## src/rtl/mdio_pkg.sv

```systemverilog
// Shared frame constants, field widths and FSM states for the Clause 22/45 MDIO master.
package mdio_pkg;

  localparam logic [1:0] ST_C22      = 2'b01;
  localparam logic [1:0] ST_C45      = 2'b00;
  localparam logic [1:0] OP22_WR     = 2'b01;
  localparam logic [1:0] OP22_RD     = 2'b10;
  localparam logic [1:0] OP45_ADDR   = 2'b00;
  localparam logic [1:0] OP45_WR     = 2'b01;
  localparam logic [1:0] OP45_RD     = 2'b11;
  localparam logic [1:0] OP45_RDINC  = 2'b10;

  localparam int PA_W   = 5;
  localparam int RA_W   = 5;
  localparam int TA_W   = 2;
  localparam int DATA_W = 16;
  localparam int HDR_W  = 14;

  localparam logic [TA_W-1:0] TA_WR = 2'b10;

  typedef enum logic [2:0] {S_IDLE, S_PRE, S_HDR, S_TA, S_DATA, S_END} state_e;

  function automatic logic legal_op(input logic c45, input logic [1:0] op);
    return c45 ? (op inside {OP45_ADDR, OP45_WR, OP45_RD, OP45_RDINC})
               : (op inside {OP22_WR, OP22_RD});
  endfunction

  function automatic logic is_read(input logic c45, input logic [1:0] op);
    return c45 ? (op == OP45_RD || op == OP45_RDINC) : (op == OP22_RD);
  endfunction

endpackage

```

## src/rtl/mdio_clk_gen.sv

```systemverilog
// MDC divider: CLK_DIV cycles low then CLK_DIV high, restartable so a frame starts on a clean low phase.
module mdio_clk_gen #(
  parameter int CLK_DIV = 5
) (
  input  logic clk,
  input  logic rst,
  input  logic restart_i,
  output logic mdc_lvl_o,
  output logic rise_o,
  output logic fall_o
);

  localparam int CW = $clog2(2 * CLK_DIV);
  localparam logic [CW-1:0] C_RISE = CW'(CLK_DIV);
  localparam logic [CW-1:0] C_LAST = CW'(2 * CLK_DIV - 1);

  logic [CW-1:0] cnt_q, cnt_d;

  always_comb begin
    cnt_d = cnt_q + CW'(1);
    if (restart_i || cnt_q == C_LAST) cnt_d = '0;
  end

  always_ff @(posedge clk) begin
    if (rst) cnt_q <= '0;
    else     cnt_q <= cnt_d;
  end

  // rise_o marks the first high cycle; fall_o the last cycle before MDC drops (bit boundary)
  assign mdc_lvl_o = (cnt_q >= C_RISE);
  assign rise_o    = (cnt_q == C_RISE);
  assign fall_o    = (cnt_q == C_LAST);

endmodule

```

## src/rtl/mdio_master_c45.sv

```systemverilog
// MDIO management master: one Clause 22/45 frame at a time on one of NR_BUS buses.
module mdio_master_c45
  import mdio_pkg::*;
#(
  parameter int NR_BUS   = 4,
  parameter int CLK_DIV  = 5,
  parameter int PREAMBLE = 32,
  parameter bit C45_EN   = 1'b1,
  localparam int BW = (NR_BUS > 1) ? $clog2(NR_BUS) : 1
) (
  input  logic              clk,
  input  logic              rst,
  input  logic [BW-1:0]     s_bus,
  input  logic              s_c45,
  input  logic [1:0]        s_op,
  input  logic [PA_W-1:0]   s_pa,
  input  logic [RA_W-1:0]   s_ra,
  input  logic [DATA_W-1:0] s_d,
  input  logic              s_dv,
  output logic              s_dr,
  output logic [DATA_W-1:0] m_d,
  output logic              m_dv,
  output logic              m_err,
  output logic [NR_BUS-1:0] mdc,
  output logic [NR_BUS-1:0] mdio_o,
  output logic [NR_BUS-1:0] mdio_oe,
  input  logic [NR_BUS-1:0] mdio_i
);

  localparam logic [BW:0]  NB       = (BW + 1)'(NR_BUS);
  localparam logic [4:0]   PRE_LAST = (PREAMBLE > 0) ? 5'(PREAMBLE - 1) : 5'd0;

  state_e              state_q, state_d;
  logic [4:0]          bit_q, bit_d;
  logic [BW-1:0]       bus_q;
  logic                rd_q, noresp_q, rej_q;
  logic [31:0]         tx_q;
  logic [DATA_W-1:0]   sh_q, md_q, rdata;
  logic [NR_BUS-1:0]   sy1_q, sy2_q;
  logic                accept, illegal, start, done, smp;
  logic                mdc_lvl, rise, fall, busy, run, oe, out_bit;

  assign accept  = s_dv && s_dr;
  assign illegal = !legal_op(s_c45, s_op) || (s_c45 && !C45_EN) || ({1'b0, s_bus} >= NB);
  assign start   = accept && !illegal;

  mdio_clk_gen #(.CLK_DIV(CLK_DIV)) u_clk (
    .clk       (clk),
    .rst       (rst),
    .restart_i (start),
    .mdc_lvl_o (mdc_lvl),
    .rise_o    (rise),
    .fall_o    (fall)
  );

  always_comb begin
    state_d = state_q;
    bit_d   = bit_q + 5'd1;
    if (!fall) bit_d = bit_q;
    if (fall) begin
      unique case (state_q)
        S_PRE:  if (bit_q == PRE_LAST)         begin state_d = S_HDR;  bit_d = '0; end
        S_HDR:  if (bit_q == 5'(HDR_W - 1))    begin state_d = S_TA;   bit_d = '0; end
        S_TA:   if (bit_q == 5'(TA_W - 1))     begin state_d = S_DATA; bit_d = '0; end
        S_DATA: if (bit_q == 5'(DATA_W - 1))   begin state_d = S_END;  bit_d = '0; end
        S_END:  begin state_d = S_IDLE; bit_d = '0; end
        default: bit_d = '0;
      endcase
    end
    if (start) begin
      state_d = (PREAMBLE > 0) ? S_PRE : S_HDR;
      bit_d   = '0;
    end
  end

  assign busy    = (state_q != S_IDLE);
  assign run     = busy && (state_q != S_END);
  // Reads release the line from the first turnaround bit onward
  assign oe      = (state_q == S_PRE) || (state_q == S_HDR) ||
                   (((state_q == S_TA) || (state_q == S_DATA)) && !rd_q);
  assign out_bit = !oe || (state_q == S_PRE) || tx_q[31];
  assign done    = (state_q == S_END) && fall;
  assign s_dr    = !busy || done;
  assign smp     = sy2_q[bus_q];
  assign rdata   = noresp_q ? '1 : sh_q;
  assign m_dv    = done && rd_q;
  assign m_d     = m_dv ? rdata : md_q;
  assign m_err   = rej_q || (m_dv && noresp_q);

  always_ff @(posedge clk) begin
    if (rst) begin
      state_q  <= S_IDLE;
      bit_q    <= '0;
      bus_q    <= '0;
      rd_q     <= 1'b0;
      noresp_q <= 1'b0;
      rej_q    <= 1'b0;
      tx_q     <= '1;
      sh_q     <= '0;
      md_q     <= '0;
      sy1_q    <= '1;
      sy2_q    <= '1;
    end else begin
      state_q <= state_d;
      bit_q   <= bit_d;
      rej_q   <= accept && illegal;
      sy1_q   <= mdio_i;
      sy2_q   <= sy1_q;
      if (start) begin
        bus_q    <= s_bus;
        rd_q     <= is_read(s_c45, s_op);
        noresp_q <= 1'b0;
        tx_q     <= {s_c45 ? ST_C45 : ST_C22, s_op, s_pa, s_ra,
                     is_read(s_c45, s_op) ? 2'b11 : TA_WR, s_d};
      end else if (fall && run && state_q != S_PRE) begin
        tx_q <= {tx_q[30:0], 1'b1};
      end
      if (rise && state_q == S_TA && bit_q == 5'(TA_W - 1)) noresp_q <= smp;
      if (rise && state_q == S_DATA) sh_q <= {sh_q[DATA_W-2:0], smp};
      if (m_dv) md_q <= rdata;
    end
  end

  for (genvar b = 0; b < NR_BUS; b++) begin : g_bus
    logic sel;
    assign sel        = busy && (bus_q == BW'(b));
    assign mdc[b]     = sel && run && mdc_lvl;
    assign mdio_oe[b] = sel && oe;
    assign mdio_o[b]  = !sel || out_bit;
  end

endmodule
```

## config.mk

```make
export PLATFORM = asap7
export DESIGN_NAME = mdio_master_c45
export DESIGN_NICKNAME = d
export VERILOG_FILES = /design/src/rtl/mdio_pkg.sv /design/src/rtl/mdio_clk_gen.sv /design/src/rtl/mdio_master_c45.sv
export SDC_FILE = /design/constraint.sdc
export NUM_CORES = 1
export LEC_CHECK = 0
export BUFFER_PORTS_ARGS = -buffer_cell BUFx4_ASAP7_75t_R
export CORE_UTILIZATION = 39
export CORNER = WC
export CTS_CLUSTER_DIAMETER = 25
export DETAILED_ROUTE_END_ITERATION = 10
export HOLD_SLACK_MARGIN = 8.0
export PLACE_DENSITY_LB_ADDON = 0.15
export SKIP_CTS_REPAIR_TIMING = 1
export SLEW_MARGIN = 20
export SYNTH_ARGS = -nofsm -noshare
export SYNTH_HDL_FRONTEND = slang
export SYNTH_SLANG_ARGS = --single-unit
```

## constraint.sdc

```tcl
# times in ps, capacitances in fF
create_clock -name clk -period 430 [get_ports clk]
set_clock_uncertainty 10 [all_clocks]
set_input_delay 86 -clock clk [delete_from_list [all_inputs] [get_ports clk]]
set_output_delay 86 -clock clk [all_outputs]
set_load 2 [all_outputs]
```

==> results.md, run 1 <==
- Global-route wire length before repair: 1890 um
- Row Count: 46
- Nets: 621
- Die Ht: 14.7 um
- Most frequent cells in the layout: DFFHQNx1 (89), INVx1 (58), BUFx4 (51)
- CP Capture Type: primary output
- Peak supply drop: 2000 uV
- Critical path's most frequent cell: BUFx6f
- CP max stage delay: 115 ps
- DR vias: 4511
- Final instance area: 78.4 um^2
- Post-synthesis compound-gate area fraction: 23.5%
- Worst path slowest cell: DFFHQNx1
- Fill cells: 813
- Final-report max-slew violation count: 0
- Number of global-route vias before repair: 4268
- Bufs and invs on worst path: 3
- Sequential area share after synthesis: 41.0%
- Endpoints failing setup: 78
- Power per cell area: 5060 nW/um^2
- Area after DPL: 73.8 um^2
- CTS Sinks: 89
- Max-slew headroom: 51.8%
- Synthesis warning total: 1
- Fraction of layout cells with a size suffix above 1: 42.0%
- HP Start: mdio_i[2]
- Leak pwr: 1.17 uW
- Worst-Margin Slew: 154 ps
- Final worst-path cycle share: 128%
- Gpl congestion: 0.544
- Inst Count DP: 653
- Hold Path End: sy1_q[2]
- Core footprint: 158 um^2
- Seq cells post-synth: 89
- Fin. Hold Viols: 0
- Setup_tns: -4356 ps
- Die area: 217 um^2
- Starting Density: 40.2%
- Area of the multi-input gates: 30.8 um^2
- Initial drt markers: 125
- Drt pass-1 iters: 4
- Die Width: 14.7 um
- Gr usage total: 6.83%
- Clock latency on the worst-skew pair: 97 ps
- Failing checks: setup timing
- Clock slew at reported path FFs: 44 ps
- DP HPWL: 863 um
- Wire per inst: 1.79 um
- Max_cap viols: 0
- FF+latch area: 26.0 um^2
- Worst Path Max Fanout: 8
- GRT Residual Overflow: 0
- Adder-cell share of the synthesized area: 0%
- Post-synthesis simple-gate area fraction: 22.4%
- Final core occ: 49.7%
- CP arrival: 454 ps
- Post-synth net total: 529
- Area Overhead vs Synth: 23.7%
- Via/cell ratio: 6.63
- Synth Cell Area: 63.3 um^2
- Synth cell types: 33
- Outcome: complete, but fails checks
- Register-to-register setup slack: -28 ps
- Cells on Worst Hold Path: 2
- Mean Syn Cell Area: 0.129 um^2
- Largest net degree at the start of global routing: 42
- XOR/XNOR share of the synthesized area: 2.03%
- Fin worst setup slack: -120 ps
- Post-route ant nets: 0
- Cell count after synthesis: 491
- Worst r2r src: state_q[0]
- IO Count: 69
- WL final: 1220 um
- CTS H-tree lvls: 3
- Main combinational cell family by area after synthesis: compound AO/OA/AOI/OAI gates
- Worst hold-check path type: in2reg
- R2R Path End: tx_q[15]
- Final non-filler cell total: 680
- Total CTS buffers: 9
- Fmax achieved: 1820 MHz
- Delay-heaviest family, CP: simple AND/OR/NAND/NOR gates
- Crit Path Category: reg2out
- I/O Buffers: 68
- ANT cells: 0
- Worst setup SP type: register
- RSZ-0062 raised after global routing: yes
- Minimum clock period: 550 ps
- Most common cell after layout, fill and taps aside: DFFHQNx1
- Root buffer cell: BUFx4
- FF-to-FF path depth: 7
- Worst Path Required: 334 ps
- Post-route DRC: 0
- Clock Tree Buf Depth: 2
- Crit path cell chain: INVx4 -> AND4x2 -> BUFx6f -> AND4x1 -> AOI21x1 -> BUFx6f
- CTS tree: done
-- cells by family (layout without fill, tap and decap cells) --
group,after synthesis,in the layout
compound gates,128,128
xor+xnor,8,8
simple gates,149,150
buf+inv,117,213
flops,89,89
-- sequential cells by signal (all words and copies together), names as in the netlist --
register	flops
tx_q	32
md_q	16
bus_q	2
sy1_q	4
rej_q	1
bit_q	5
sy2_q	4
rd_q	1
state_q	3
noresp_q	1
u_clk.cnt_q	4
sh_q	16
-- synth_stat cells --
cell       n  area, um^2
DFFHQNx1  89        26.0
INVx1     61        2.67
BUFx2     44        3.21
AO21x1    41        3.59
NAND2x1   32        2.80
AND2x2    30        2.62
AO221x1   27        3.94
OA211x2   24        2.80
AND3x1    21        1.84
AND4x1    20        2.04
AOI21x1   19        2.22
NOR2x1    12        1.05
OR2x2     11       0.962
BUFx3      8       0.700
OAI21x1    7       0.816
OR3x1      7       0.612
OA21x2     6       0.612
XOR2x2     5       0.802
OR4x1      4       0.408
NAND3x1    3       0.481
XNOR2x2    3       0.481
AND4x2     2       0.233
AO31x2     2       0.467
BUFx6f     2       0.292
NAND2x2    2       0.292
OR5x1      2       0.233
AOI221x1   1       0.204
BUFx4f     1       0.117
INVx4      1      0.0875
NOR2x2     1       0.146
NOR3x1     1       0.160
NOR3x2     1       0.292
OA31x2     1       0.219
-- report_power, final --
part	internal, uW	switching (uW)	total [uW]
clock	61.4	69.9	131
combinational	31.6	25.6	58.0
sequential	202	4.10	207
-- final cells by class --
class                      count  area share, %
multi-input combinational    286           39.3
sequential                    89           33.1
timing repair buffer         135           17.8
inverter                      62           3.57
tap                           92           3.42
clock buffer                  12           2.08
clock inverter                 4          0.726
-- metrics by stage --
stage	power (uW)	hold slack (ps)	setup WS, ps
4_1_cts	396	18.0	-144
3_5_place_dp	271	58.5	-29.8
2_1_floorplan	254	57.4	0.571
5_1_grt	407	11.2	-138
3_3_place_gp	271	59.2	-27.7
6_report	396	20.3	-120
-- metal layers --
| layer | share of wire (%) | wire length, um | vias to the layer above | global-route usage (%) |
|---|---|---|---|---|
| M4 | 9.4 | 115 | 37 | 2.93 |
| M3 | 48 | 579 | 222 | 13.2 |
| M2 | 40 | 482 | 2408 | 15.0 |
| M5 | 3.3 | 40 | 0 | 2.26 |
| M7 | 0 | 0 | - | 0 |
| M1 | - | - | 1844 | - |
| M6 | 0 | 0 | 0 | 0 |
-- how the worst max path moves through the flow --
stage	start	endpoint	slack (ps)	depth (start not counted)
floorplan	bit_q[2]	state_q[2]	0.6	6
global placement	state_q[0]	mdio_o[0]	-28	6
detailed placement	state_q[0]	mdio_o[0]	-30	6
CTS	state_q[0]	mdio_o[0]	-144	6
global route	state_q[0]	mdc[3]	-138	6
finish	state_q[0]	m_d[11]	-120	6
Note: power is estimated with default switching activity, not from simulation.
==> run 2, diff against run 1 <==
Settings changed: CORE_ASPECT_RATIO set to 0.6, MAX_ROUTING_LAYER set to M5, RECOVER_POWER set to 50.
==> results.md, run 2 (synthesized netlist as in run 1, its figures left out) <==
- Final core occ: 49.0% (-0.69 points)
- Outcome: complete, but fails checks
- Drt pass-1 iters: 4 (unchanged)
- WL final: 1290 um (+6.1%)
- Area after DPL: 72.9 um^2 (-1.2%)
- DR top layer: M5
- Max-slew headroom: 33.3% (-19 points)
- Worst path slowest cell: DFFHQNx1
- DR vias: 4558 (+1.0%)
- Max reg flops: 32 (unchanged)
- Crit Path Category: reg2out
- Most frequent cells in the layout: DFFHQNx1 (89), INVx1 (59), BUFx4 (48)
- Critical path's most frequent cell: BUFx6f
- Fmax achieved: 1820 MHz (+0.36%)
- CTS Sinks: 89 (unchanged)
- DR WL M4: 92 um (-20%)
- Worst hold-check path type: in2reg
- Global-route wire length before repair: 2020 um (+6.9%)
- Fin Hold WS: 21.7 ps (+1.42 ps)
- Failing checks: setup timing
- Gr usage total: 9.35% (+2.5 points)
- Bufs and invs on worst path: 4 (+1)
- Clock latency on the worst-skew pair: 97 ps (about the same)
- Largest register by flop count: tx_q
- Worst Path Required: 334 ps (about the same)
- Peak supply drop: 2420 uV (+21%)
- Number of global-route vias before repair: 4179 (-2.1%)
- Final instance area: 78.2 um^2 (-0.17%)
- Core footprint: 160 um^2 (+1.2%)
- M3 Wirelength: 495 um (-15%)
- Total Power: 411 uW (+3.8%)
- CP Capture Type: primary output
- Largest net degree at the start of global routing: 42 (unchanged)
- Final worst-path cycle share: 127% (-0.46 points)
- Minimum clock period: 548 ps (-1.98 ps)
- Most common cell after layout, fill and taps aside: DFFHQNx1
- Worst Path Max Fanout: 8 (unchanged)
- Worst r2r src: state_q[0]
- M2 WL: 651 um (+35%)
- Post-route ant nets: 0 (unchanged)
- CP arrival: 452 ps (-2 ps)
- CTS H-tree lvls: 3 (unchanged)
- Area Overhead vs Synth: 23.5%
- Fraction of layout cells with a size suffix above 1: 42.1% (+0.098 points)
- Die area: 219 um^2 (+0.77%)
- Fin worst setup slack: -118 ps (+1.98 ps)
- Final-report max-slew violation count: 0 (unchanged)
- Nets: 622 (+0.16%)
- IO Count: 69 (unchanged)
- Worst-Margin Slew: 213 ps (+59.2 ps)
- Clock slew at reported path FFs: 42 ps (-2 ps)
- Power per cell area: 5260 nW/um^2 (+4.0%)
- Critical path origin: state_q[0]
- Post-route DRC: 0 (unchanged)
- Setup_tns: -4414 ps (-58.3 ps)
- Row Count: 36 (-22%)
- Worst setup SP type: register
- Crit path cell chain: INVx4 -> AND4x2 -> BUFx6f -> NAND2x2 -> BUFx6f -> AOI21x1 -> BUFx6f
- DP HPWL: 927 um (+7.4%)
- CP max stage delay: 112 ps (-3 ps)
- Leak pwr: 1.18 uW (+1.0%)
- ANT cells: 0 (unchanged)
- Die Ht: 11.9 um (-19%)
- Fill cells: 813 (unchanged)
- I/O Buffers: 68 (unchanged)
- Total CTS buffers: 9 (unchanged)
- Max_cap viols: 0 (unchanged)
- Wire per inst: 1.95 um (+9.1%)
- Root buffer cell: BUFx4
- GRT Residual Overflow: 0 (unchanged)
- Clock Tree Buf Depth: 2 (unchanged)
- Starting Density: 39.7% (-0.49 points)
- Top flop regs: tx_q (32), md_q (16), sh_q (16)
- CTS tree: done
- Die Width: 18.5 um (+25%)
- Delay-heaviest family, CP: buffers and inverters
- Via/cell ratio: 6.90 (+3.9%)
- Gpl congestion: 0.594 (+9.1%)
- Endpoints failing setup: 77 (-1.3%)
- Fin. Hold Viols: 0 (unchanged)
- RSZ-0062 raised after global routing: yes
- Initial drt markers: 155 (+24%)
- HP Start: mdio_i[3]
run 2: per-stage QoR:
step | cells | worst slack, ps
2_1_floorplan | 491 | 0.571
3_3_place_gp | 631 | -16.0
3_5_place_dp | 631 | -26.7
4_1_cts | 647 | -140
5_1_grt | 661 | -139
6_report | 661 | -118
run 2: final cells by class:
class                   instances  area [um^2]  share of cell area, %
clock buffers                  13         2.03                   2.59
clock inverters                 3        0.292                  0.373
inverters                      62         2.78                   3.56
multi-input cells             285         30.8                   39.3
flip-flops and latches         89         26.0                   33.2
well taps                      72         2.10                   2.68
repair buffers                137         14.3                   18.3
run 2: layer usage:
| metal | global-route usage (%) | vias to the layer above |
|---|---|---|
| M7 | - | - |
| M6 | - | 0 |
| M5 | 2.17 | 0 |
| M4 | 2.28 | 48 |
| M3 | 11.3 | 219 |
| M2 | 19.7 | 2447 |
| M1 | - | 1844 |
run 2: path summary, 6_finish.rpt:
| kind | to | slack [ps] | cells past startpoint |
|---|---|---|---|
| setup / recovery | m_d[10] | -118 | 7 |
| hold / removal | sy1_q[3] | 22 | 2 |
| hold reg to reg | sy2_q[1] | 54 | 1 |
| setup reg to reg | tx_q[27] | -29 | 7 |
run 2: worst reg2reg max path: cells and delay by family, from the launching register on:
kind	cells	stage delay [ps]
AO/OA/AOI/OAI	3	109
buffers and inverters	2	104
flip-flops	1	112
AND/OR/NAND/NOR	2	105
run 2: report_power, final:
part           total, uW  switching (uW)  internal [uW]  leakage [uW]
sequential           207            3.91            203         0.257
combinational       59.4            26.6           31.9         0.879
clock                145            69.1           76.0        0.0434
==> run 3, diff against run 2 <==
Settings changed: MAX_ROUTING_LAYER M5 to unset, SYNTH_HIERARCHICAL set to 1, SYNTH_MINIMUM_KEEP_SIZE set to 0.
==> results.md, run 3 <==
- Outcome: complete, but fails checks
- Failing checks: slew limit, setup timing
- Synth cell types: 37 (+12%)
- Worst-Margin Slew: 350 ps (+137 ps)
- FF-to-FF path depth: 11 (+4)
- Top cells by count, synth: DFFHQNx1 (89), INVx1 (52), BUFx2 (36)
- Peak supply drop: 1770 uV (-27%)
- Max-slew headroom: -9.48% (-43 points)
- RSZ-0062 raised after global routing: yes
- Clock slew at reported path FFs: 43 ps (about the same)
- Top flop regs: tx_q (32), md_q (16), sh_q (16)
- Starting Density: 40.3% (+0.60 points)
- Minimum clock period: 616 ps (+67.7 ps)
- Cell count after synthesis: 490 (-0.20%)
- Final worst-path cycle share: 143% (+16 points)
- Fin. Hold Viols: 0 (unchanged)
- Net Switching: 102 uW (+2.2%)
- Internal power: 288 uW (-7.1%)
- Sequential area share after synthesis: 39.8% (-1.1 points)
- Drt pass-1 iters: 3 (-1)
- Switching fraction of total power: 26.0% (+1.8 points)
- Die Width: 18.7 um (+1.3%)
- Ys flop type: DFFHQNx1
- Crit Path Category: reg2out
- Worst Path Max Fanout: 5 (-3)
- Nets: 630 (+1.3%)
- Fin worst setup slack: -186 ps (-67.7 ps)
- Max_cap viols: 0 (unchanged)
- Worst Path Required: 334 ps (about the same)
- Row Count: 36 (unchanged)
- DR top layer: M5
- Seq cells post-synth: 89 (unchanged)
- WL final: 1390 um (+7.6%)
- Endpoints failing setup: 83 (+7.8%)
- ANT cells: 0 (unchanged)
- Via/cell ratio: 7.00 (+1.5%)
- Total Power: 391 uW (-4.8%)
- Register-to-register setup slack: -55 ps (-26 ps)
- Initial drt markers: 146 (-5.8%)
- Comb power frac: 16.4% (+1.9 points)
- CP arrival: 520 ps (+68 ps)
- Wire per inst: 2.08 um (+6.3%)
- Worst setup SP type: register
- Core footprint: 162 um^2 (+1.3%)
- Async S/R FF share, synth: 0% (unchanged)
- DR WL M4: 102 um (+11%)
- Final-report max-slew violation count: 54 (+54)
- CTS tree: done
- R2R Path End: tx_q[12]
- Die area: 224 um^2 (+2.5%)
- CP Capture Type: primary output
- DP HPWL: 923 um (-0.43%)
- Fmax achieved: 1620 MHz (-11%)
- Clock latency on the worst-skew pair: 97 ps (about the same)
- Top cell type's share of synthesized area: 39.8% (-1.1 points)
- Number of global-route vias before repair: 4205 (+0.62%)
- Final instance area: 82.6 um^2 (+5.6%)
- GRT Residual Overflow: 0 (unchanged)
- Total CTS buffers: 9 (unchanged)
- Power per cell area: 4740 nW/um^2 (-9.9%)
- Most frequent cells in the layout: DFFHQNx1 (89), INVx1 (51), BUFx4 (51)
- CP max stage delay: 92 ps (-20 ps)
- Worst path slowest cell: DFFHQNx1
- Leak pwr: 1.27 uW (+7.6%)
- Root buffer cell: BUFx4
- Post-route DRC: 0 (unchanged)
- Hold Path End: rej_q
- Post-route ant nets: 0 (unchanged)
- Largest register by flop count: tx_q
- Clock Tree Buf Depth: 2 (unchanged)
- Area after DPL: 74.4 um^2 (+2.1%)
- DR vias: 4684 (+2.8%)
- M3 Wirelength: 572 um (+16%)
- Most common cell after layout, fill and taps aside: DFFHQNx1
- Post-synth net total: 528 (-0.19%)
- Clk pwr share: 30.7% (-4.6 points)
- Register share of total power: 52.9% (+2.6 points)
- Crit path cell chain: INVx2 -> AND4x2 -> INVx3 -> OR5x2 -> BUFx6f -> INVx4 -> AND3x4 -> AOI21x1 -> BUFx4
- Worst hold-check path type: in2reg
- Synthesis warning total: 33 (+32)
- Most common cell in the netlist: DFFHQNx1
- CTS H-tree lvls: 3 (unchanged)
- CTS Sinks: 89 (unchanged)
- Mean Syn Cell Area: 0.133 um^2 (+3.1%)
- Worst r2r src: u_clk/cnt_q[3]
- Die Ht: 12.0 um (+1.2%)
- IO Count: 69 (unchanged)
- I/O Buffers: 68 (unchanged)
- Gr usage total: 7.09% (-2.3 points)
- HP Start: s_dv
- Area Overhead vs Synth: 26.8%
- M2 WL: 667 um (+2.5%)
- Cells on Worst Hold Path: 2 (unchanged)
- Top post-synthesis cells by area: DFFHQNx1 (40%), AO221x1 (6.0%), AOI211x1 (5.1%)
- Largest net degree at the start of global routing: 54 (+29%)
- Yosys top cell by area: DFFHQNx1
- Fraction of layout cells with a size suffix above 1: 47.2% (+5.1 points)
- Gpl congestion: 0.548 (-7.7%)
- Synth Cell Area: 65.1 um^2 (+2.9%)
- Max reg flops: 32 (unchanged)
- Global-route wire length before repair: 2050 um (+1.7%)
-- run 3: changes by cell type after synthesis, sizes merged, moves of 3 or more --
cell	delta
AND2	-16
AND3	+11
AND4	-18
AND5	+3
AO21	+7
AOI211	+19
OA211	+4
OAI21	-3
-- run 3: per-stage QoR --
| step | setup slack, ps | hold WS, ps | setup TNS (ps) | util [%] | std cells |
|---|---|---|---|---|---|
| after floorplan | -102 | 57.4 | -2054 | - | 490 |
| after global routing | -204 | 8.22 | -7215 | 51.1 | 669 |
| final | -186 | 17.5 | -6112 | 51.1 | 669 |
| after CTS | -224 | 14.0 | -8620 | 47.3 | 640 |
| after detailed placement | -108 | 58.0 | -4616 | 46.0 | 624 |
| after global placement | -102 | 57.7 | -4335 | 46.0 | 624 |
-- run 3: cell type report --
class / instances / area, um^2
Clock inverter: 4 / 0.612
Multi-Input combinational cell: 286 / 34.4
Timing Repair inverter: 5 / 0.452
Fill cell: 856 / 79.1
Tap cell: 72 / 2.10
Inverter: 60 / 2.96
Sequential cell: 89 / 26.0
Timing Repair Buffer: 141 / 14.7
Clock buffer: 12 / 1.40
-- run 3: logic make-up (layout without fill, tap and decap cells) --
| logic type | count (synthesis) | in the layout | share of synthesized area (%) |
|---|---|---|---|
| simple gates | 126 | 126 | 18.2 |
| compound gates | 155 | 155 | 29.0 |
| flops | 89 | 89 | 39.8 |
| xor+xnor | 5 | 5 | 1.25 |
| buf+inv | 115 | 222 | 11.7 |
-- run 3: power by group through the flow --
stage          clock network [uW]  logic [uW]  registers (uW)
6_report                      120        64.3             207
4_1_cts                       123        56.3             207
3_3_place_gp                    0        55.7             215
5_1_grt                       129        67.4             207
2_1_floorplan                   0        42.7             215
3_5_place_dp                    0        56.0             215
-- run 3: how the worst max path moves through the flow --
| stage | from | to |
|---|---|---|
| after floorplan | u_clk/cnt_q[0] | m_d[10] |
| after global routing | u_clk/cnt_q[3] | m_d[2] |
| after global placement | u_clk/cnt_q[0] | m_d[10] |
| after CTS | u_clk/cnt_q[0] | m_d[9] |
| final | u_clk/cnt_q[3] | m_d[4] |
| after detailed placement | u_clk/cnt_q[0] | m_d[9] |
-- run 3: critical path, delay by kind of cell, from the launching register on --
| family | cells | cell delay, ps |
|---|---|---|
| and+or+nand+nor | 3 | 176 |
| buffers and inverters | 5 | 137 |
| DFF | 1 | 92 |
| AOI/OAI and AO/OA | 1 | 13 |
-- run 3: layer usage --
| metal | vias to the layer above | global-route usage [%] |
|---|---|---|
| M7 | - | 0 |
| M6 | 0 | 0 |
| M5 | 0 | 2.29 |
| M4 | 50 | 2.75 |
| M3 | 210 | 11.2 |
| M2 | 2529 | 19.0 |
| M1 | 1895 | - |
